File: config.mk
export PLATFORM = ihp-sg13g2
export DESIGN_NAME = mitm_rule_engine
export DESIGN_NICKNAME = d
export VERILOG_FILES = /design/src/rtl/mitm_rule_engine_pkg.sv /design/src/rtl/mitm_rule_table.sv /design/src/rtl/mitm_rule_engine.sv
export SDC_FILE = /design/constraint.sdc
export NUM_CORES = 1
export LEC_CHECK = 0
export BUFFER_PORTS_ARGS = -buffer_cell sg13g2_buf_2
export CORE_MARGIN = 22
export CORE_UTILIZATION = 35
export CTS_BUF_LIST = sg13g2_buf_16
export DETAILED_ROUTE_END_ITERATION = 10
export MAX_ROUTING_LAYER = Metal4
export PLACE_DENSITY = 0.58
export REMOVE_ABC_BUFFERS = 1
export SYNTH_ARGS = -nofsm -noshare
export SYNTH_HDL_FRONTEND = slang
export SYNTH_SLANG_ARGS = --single-unit
File: constraint.sdc
create_clock -name sys_clk -period 3.95 [get_ports sys_clk]
set_clock_uncertainty 0.1 [all_clocks]
set_input_delay 0.79 -clock sys_clk [delete_from_list [all_inputs] [get_ports sys_clk]]
set_output_delay 0.79 -clock sys_clk [all_outputs]
set_load 0.05 [all_outputs]
File: src/rtl/mitm_rule_engine_pkg.sv
// Shared state encodings, opcodes and sizing helpers for the MITM rule engine.
package mitm_pkg;

    localparam logic [2:0] ST_RESET  = 3'd0;
    localparam logic [2:0] ST_IDLE   = 3'd1;
    localparam logic [2:0] ST_INSTR  = 3'd2;
    localparam logic [2:0] ST_OPCODE = 3'd3;
    localparam logic [2:0] ST_ADDR   = 3'd4;
    localparam logic [2:0] ST_LOOKUP = 3'd5;
    localparam logic [2:0] ST_DATA   = 3'd6;
    // Unused code: reset parks here so the first clock after release lands in RESET.
    localparam logic [2:0] ST_POR    = 3'd7;

    localparam logic [2:0] OP_READ  = 3'b110;
    localparam logic [2:0] OP_WRITE = 3'b101;

    function automatic int max_int(input int a, input int b);
        return (a > b) ? a : b;
    endfunction

    function automatic int calc_max_data_size(input int addr_bits, input int word_bits);
        return max_int(max_int(addr_bits + 1, word_bits), 3);
    endfunction

    function automatic int calc_data_size_width(input int max_data_size);
        return $clog2(max_data_size + 1);
    endfunction

    function automatic int calc_idx_w(input int num_rules);
        return max_int(1, $clog2(num_rules));
    endfunction

endpackage

File: src/rtl/mitm_rule_table.sv
// Runtime-programmable rule table: registered valid/addr/data entries with a
// combinational lowest-index-wins address match.
module mitm_rule_table
    import mitm_pkg::*;
#(
    parameter int ADDR_BITS = 6,
    parameter int WORD_BITS = 8,
    parameter int NUM_RULES = 4,
    localparam int IDX_W = calc_idx_w(NUM_RULES)
) (
    input  logic                 sys_clk,
    input  logic                 rst_n,
    input  logic                 i_cfg_we,
    input  logic [IDX_W-1:0]     i_cfg_idx,
    input  logic                 i_cfg_valid,
    input  logic [ADDR_BITS-1:0] i_cfg_addr,
    input  logic [WORD_BITS-1:0] i_cfg_data,
    input  logic [ADDR_BITS-1:0] i_lookup_addr,
    output logic                 o_hit,
    output logic [IDX_W-1:0]     o_hit_idx,
    output logic [WORD_BITS-1:0] o_hit_data
);

    logic [NUM_RULES-1:0] r_valid;
    logic [ADDR_BITS-1:0] r_addr [NUM_RULES];
    logic [WORD_BITS-1:0] r_data [NUM_RULES];
    logic                 w_write;

    assign w_write = i_cfg_we && (int'(i_cfg_idx) < NUM_RULES);

    // NOTE: sequential state uses non-blocking assignments so every flop samples pre-edge values.
    always_ff @(posedge sys_clk or negedge rst_n) begin
        if (!rst_n) begin
            r_valid <= '0;
        end else if (w_write) begin
            r_valid[i_cfg_idx] <= i_cfg_valid;
        end
    end

    // NOTE: payload storage is not reset; the valid bits alone gate every match.
    always_ff @(posedge sys_clk) begin
        if (w_write) begin
            r_addr[i_cfg_idx] <= i_cfg_addr;
            r_data[i_cfg_idx] <= i_cfg_data;
        end
    end

    // NOTE: defaults assigned first so no output holds a stale value and no latch is inferred.
    always_comb begin
        o_hit      = 1'b0;
        o_hit_idx  = '0;
        o_hit_data = '0;
        for (int i = NUM_RULES - 1; i >= 0; i--) begin
            if (r_valid[i] && (r_addr[i] == i_lookup_addr)) begin
                o_hit      = 1'b1;
                o_hit_idx  = IDX_W'(i);
                o_hit_data = r_data[i];
            end
        end
    end

endmodule

File: src/rtl/mitm_rule_engine.sv
// SPI/Microwire MITM decision engine with a programmable substitution rule table.
// Define MITM_WRITE_PROTECT_EN to also substitute MOSI data on WRITE transactions.
module mitm_rule_engine
    import mitm_pkg::*;
#(
    parameter int ADDR_BITS = 6,
    parameter int WORD_BITS = 8,
    parameter int NUM_RULES = 4,
    localparam int MAX_DATA_SIZE   = calc_max_data_size(ADDR_BITS, WORD_BITS),
    localparam int DATA_SIZE_WIDTH = calc_data_size_width(MAX_DATA_SIZE),
    localparam int IDX_W           = calc_idx_w(NUM_RULES)
) (
    input  logic                       sys_clk,
    input  logic                       rst_n,
    input  logic                       mitm_start,
    input  logic                       eval,
    input  logic [MAX_DATA_SIZE-1:0]   real_miso_data,
    input  logic [MAX_DATA_SIZE-1:0]   real_mosi_data,
    input  logic                       cfg_we,
    input  logic [IDX_W-1:0]           cfg_idx,
    input  logic                       cfg_valid,
    input  logic [ADDR_BITS-1:0]       cfg_addr,
    input  logic [WORD_BITS-1:0]       cfg_data,
    output logic [MAX_DATA_SIZE-1:0]   fake_miso_data,
    output logic [MAX_DATA_SIZE-1:0]   fake_mosi_data,
    output logic [DATA_SIZE_WIDTH-1:0] data_size,
    output logic                       fake_miso_select,
    output logic                       fake_mosi_select,
    output logic                       eval_done,
    output logic                       mitm_done,
    output logic [15:0]                hit_count
);

`ifdef MITM_WRITE_PROTECT_EN
    localparam logic WRITE_PROTECT = 1'b1;
`else
    localparam logic WRITE_PROTECT = 1'b0;
`endif

    logic [2:0]                 r_state;
    logic                       r_is_write;
    logic [ADDR_BITS-1:0]       r_addr;
    logic [MAX_DATA_SIZE-1:0]   r_fake_miso;
    logic [MAX_DATA_SIZE-1:0]   r_fake_mosi;
    logic [DATA_SIZE_WIDTH-1:0] r_data_size;
    logic                       r_miso_sel;
    logic                       r_mosi_sel;
    logic                       r_eval_done;
    logic                       r_mitm_done;
    logic [15:0]                r_hit_count;

    logic                       w_eval_ok;
    logic [2:0]                 w_opcode;
    logic [ADDR_BITS-1:0]       w_addr_capture;
    logic                       w_hit;
    logic [IDX_W-1:0]           w_hit_idx;
    logic [WORD_BITS-1:0]       w_hit_data;
    logic [MAX_DATA_SIZE-1:0]   w_fake_word;
    logic                       w_unused;

    assign w_eval_ok      = eval && r_eval_done;
    assign w_opcode       = real_mosi_data[2:0];
    // READ addresses are followed by a dummy bit, so they sit one position higher.
    assign w_addr_capture = r_is_write ? real_mosi_data[ADDR_BITS-1:0]
                                       : real_mosi_data[ADDR_BITS:1];
    assign w_unused       = ^{real_miso_data, real_mosi_data, w_hit_idx};

    always_comb begin
        w_fake_word = '0;
        w_fake_word[MAX_DATA_SIZE-1 -: WORD_BITS] = w_hit_data;
    end

    mitm_rule_table #(
        .ADDR_BITS (ADDR_BITS),
        .WORD_BITS (WORD_BITS),
        .NUM_RULES (NUM_RULES)
    ) u_rule_table (
        .sys_clk       (sys_clk),
        .rst_n         (rst_n),
        .i_cfg_we      (cfg_we),
        .i_cfg_idx     (cfg_idx),
        .i_cfg_valid   (cfg_valid),
        .i_cfg_addr    (cfg_addr),
        .i_cfg_data    (cfg_data),
        .i_lookup_addr (r_addr),
        .o_hit         (w_hit),
        .o_hit_idx     (w_hit_idx),
        .o_hit_data    (w_hit_data)
    );

    always_ff @(posedge sys_clk or negedge rst_n) begin
        if (!rst_n) begin
            r_state     <= ST_POR;
            r_is_write  <= 1'b0;
            r_addr      <= '0;
            r_fake_miso <= '0;
            r_fake_mosi <= '0;
            r_data_size <= '0;
            r_miso_sel  <= 1'b0;
            r_mosi_sel  <= 1'b0;
            r_eval_done <= 1'b0;
            r_mitm_done <= 1'b0;
            r_hit_count <= '0;
        end else begin
            case (r_state)
                ST_RESET: begin
                    r_fake_miso <= '0;
                    r_fake_mosi <= '0;
                    r_data_size <= '0;
                    r_miso_sel  <= 1'b0;
                    r_mosi_sel  <= 1'b0;
                    r_eval_done <= 1'b1;
                    r_mitm_done <= 1'b1;
                    r_state     <= ST_IDLE;
                end
                ST_IDLE: begin
                    if (mitm_start) begin
                        r_mitm_done <= 1'b0;
                        r_state     <= ST_INSTR;
                    end
                end
                ST_INSTR: begin
                    if (w_eval_ok) begin
                        r_data_size <= DATA_SIZE_WIDTH'(3);
                        r_miso_sel  <= 1'b0;
                        r_mosi_sel  <= 1'b0;
                        r_state     <= ST_OPCODE;
                    end
                end
                ST_OPCODE: begin
                    if (w_eval_ok) begin
                        if (w_opcode == OP_READ) begin
                            r_is_write  <= 1'b0;
                            r_data_size <= DATA_SIZE_WIDTH'(ADDR_BITS + 1);
                            r_state     <= ST_ADDR;
                        end else if (WRITE_PROTECT && (w_opcode == OP_WRITE)) begin
                            r_is_write  <= 1'b1;
                            r_data_size <= DATA_SIZE_WIDTH'(ADDR_BITS);
                            r_state     <= ST_ADDR;
                        end else begin
                            r_data_size <= '0;
                            r_mitm_done <= 1'b1;
                            r_state     <= ST_IDLE;
                        end
                    end
                end
                ST_ADDR: begin
                    if (w_eval_ok) begin
                        r_addr      <= w_addr_capture;
                        r_eval_done <= 1'b0;
                        r_state     <= ST_LOOKUP;
                    end
                end
                ST_LOOKUP: begin
                    r_data_size <= DATA_SIZE_WIDTH'(WORD_BITS);
                    if (w_hit) begin
                        if (r_is_write) begin
                            r_fake_mosi <= w_fake_word;
                            r_mosi_sel  <= 1'b1;
                        end else begin
                            r_fake_miso <= w_fake_word;
                            r_miso_sel  <= 1'b1;
                        end
                        if (r_hit_count != 16'hFFFF) begin
                            r_hit_count <= r_hit_count + 16'd1;
                        end
                    end
                    r_eval_done <= 1'b1;
                    r_state     <= ST_DATA;
                end
                ST_DATA: begin
                    if (w_eval_ok) begin
                        r_data_size <= '0;
                        r_miso_sel  <= 1'b0;
                        r_mosi_sel  <= 1'b0;
                        r_mitm_done <= 1'b1;
                        r_state     <= ST_IDLE;
                    end
                end
                default: begin
                    r_eval_done <= 1'b0;
                    r_mitm_done <= 1'b0;
                    r_state     <= ST_RESET;
                end
            endcase
        end
    end

    assign fake_miso_data   = r_fake_miso;
    assign fake_mosi_data   = r_fake_mosi;
    assign data_size        = r_data_size;
    assign fake_miso_select = r_miso_sel;
    assign fake_mosi_select = r_mosi_sel;
    assign eval_done        = r_eval_done;
    assign mitm_done        = r_mitm_done;
    assign hit_count        = r_hit_count;

endmodule

==> summary.txt <==
Hold Violations, Final: 0
Share of cells above drive strength 1: 0.163
FF+latch area: 4850 um^2
Ranking of synthesized cells by area: dfrbpq_1 56%, mux2_1 14%, xnor2_1 4.3%, xor2_1 2.2%, o21ai_1 2.1%
Total power: 3.10 mW
First-pass GRT wire length: 24100 um
# resized after CTS: 0
Routed WL per cell: 28.7 um
Yosys cell types: 33
Syn Area/Cell: 21.3 um^2
Clock transition at path regs: 30 ps
Post-CTS setup buffer count: 0
Largest net degree at the start of global routing: 17
Cell area power density: 301 nW/um^2
Critical Path, Cell by Cell: buf_2, inv_1, nor3_2, buf_1, mux2_1
CP max FO: 8
RSZ-0062 raised after global routing: no
# diodes: 0
Max Clk Rate: 528 MHz
DRC: 0
Buf+Inv Stages, Crit Path: 3
Placed Instances: 517
DR vias: 3142
Slew @ Worst Pin: 559 ps
H-tree Lvls: 4
Vias in the first global route: 3478
Period utilization: 0.480
Synth Warn #: 1
R2r setup slk: 2230 ps
Wirelength, routed: 15700 um
Fin. max-slew vios: 0
Routed Antenna Nets: 0
Tapcells: 0
Dpl hpwl: 11900 um
Top cell type by total area after synthesis: dfrbpq_1
CP delay by family, top: buffers and inverters
Initial core utilization: 0.356
Final #Nets: 574
Crit-path max cell delay: 390 ps
Max Root-Sink Buffers: 2
Slowest-stage cell, CP: nor3_2
GRT overflow: 0
Worst-Skew Late Latency: 220 ps
Max_cap viols: 0
Min Tclk post-route: 1900 ps
Horiz. Die Dim: 202 um
Seq cells post-synth: 99
Register area share after synthesis: 0.558
Fin Setup TNS: 0 ps
DR vias/cell: 5.74
Initial DRT Pass Iterations: 4
Top-count cell post-synth: dfrbpq_1
Crit end category: flop
P_leak: 943 nW
Area growth, synth to finish: 18.5%
Utilization after layout: 0.422
Status: finished, violations left
CORE AREA: 24400 um^2
Final instance count without filler cells: 547
Synth cell count leaders: 99 x dfrbpq_1, 69 x mux2_1, 26 x xnor2_1
Full die area: 40600 um^2
Clock Root Buffer: buf_16
VDD IR max: 5430 uV
Hold crit path type: reg -> reg
Starting DRT DRC Count: 114
# IOs: 78
CTS sink count: 99
# rows: 41
Failing checks: fanout limit
# port buffers: 59
Total track usage: 0.0759
# setup viols final: 0
CTS buffer count: 17
Fillers: 1451
Initial antenna violation count: 0
Post-Syn Area: 8690 um^2
Most used flip-flop cell after synthesis: dfrbpq_1
RePlAce Congestion: 0.602
Critical Path RT: 3950 ps
Crit path DAT: 1890 ps
DIE HEIGHT: 202 um
Syn Inst Count: 409
Area of the multi-input gates: 3390 um^2
CTS tree: done
Crit path kind: in -> reg
Slew headroom: 0.777
Pins over their fanout limit: 1
Hold Buf Count CTS: 0
CP Launch Type: input port
Area share of the largest cell type after synthesis: 0.558
area by class of cell:
cell class              instances  share of cell area
flip-flops and latches         99               0.471
multi-input cells             263               0.330
clock buffers                  17              0.0749
repair buffers                 81              0.0675
tie cells                      65              0.0458
clock inverters                13             0.00687
inverters                       9             0.00476
flip-flops by register name (all words and copies together) (netlist names), 3 cells and up:
signal	flops
r_addr	6
u_rule_table.r_data	32
fake_miso_data	8
u_rule_table.r_valid	4
data_size	3
hit_count	16
u_rule_table.r_addr	24
r_state	3
path summary, 6_finish.rpt:
path / startpoint / to / depth (start not counted)
max: cfg_we / u_rule_table.r_addr[2][4] / 5
min: hit_count[1] / hit_count[1] / 1
max reg2reg: r_addr[1] / hit_count[4] / 8
min reg2reg: hit_count[1] / hit_count[1] / 1
max in group asynchronous: rst_n / fake_miso_data[3] / 3
min in group asynchronous: rst_n / hit_count[15] / 1
stage by stage:
step                      hold WS, ps  setup slack (ps)  instance area (um^2)
after global placement            180              1810                  9460
after CTS                         191              2030                 10300
final                             186              2050                 10300
after global routing              201              1950                 10300
after floorplan                   197              2150                  8770
after detailed placement          184              1790                  9460
layout by cell type, fill, tap and decap left out, drive strengths merged:
| master | instances |
|---|---|
| nand3b | 1 |
| or2 | 4 |
| and3 | 4 |
| mux2 | 70 |
| nand4 | 6 |
| nor2b | 2 |
| nand2 | 23 |
| a221oi | 8 |
| a21o | 8 |
| inv | 22 |
| xor2 | 13 |
| dfrbpq | 99 |
| a22oi | 8 |
| a21oi | 12 |
| and4 | 6 |
| o21ai | 20 |
| nor3 | 15 |
| nor2 | 8 |
| xnor2 | 26 |
| tiehi | 56 |
| buf | 98 |
| nand2b | 3 |
| nand3 | 18 |
| tielo | 9 |
| and2 | 8 |
kinds of logic (layout without fill, tap and decap cells):
group	count (synthesis)	in the layout	synth area share
flip-flops	99	99	0.558
AND/OR/NAND/NOR	98	98	0.110
multiplexers	70	70	0.146
AO/OA/AOI/OAI	56	56	0.0691
buffers and inverters	45	120	0.0499
XOR/XNOR	39	39	0.0651
other	2	65	0.00167
where the power goes:
group / switching [mW] / internal (mW) / total (mW)
clock network: 0.304 / 0.630 / 0.936
registers: 0.103 / 1.58 / 1.69
logic: 0.256 / 0.218 / 0.474
layer usage:
layer	vias up	wire, um	GRT usage
Metal1	1706	-	-
Metal4	0	189	0
Metal3	22	7370	0.0909
Metal2	1414	8170	0.132
Metal5	-	0	-
Power figures use the tool's default switching activity.
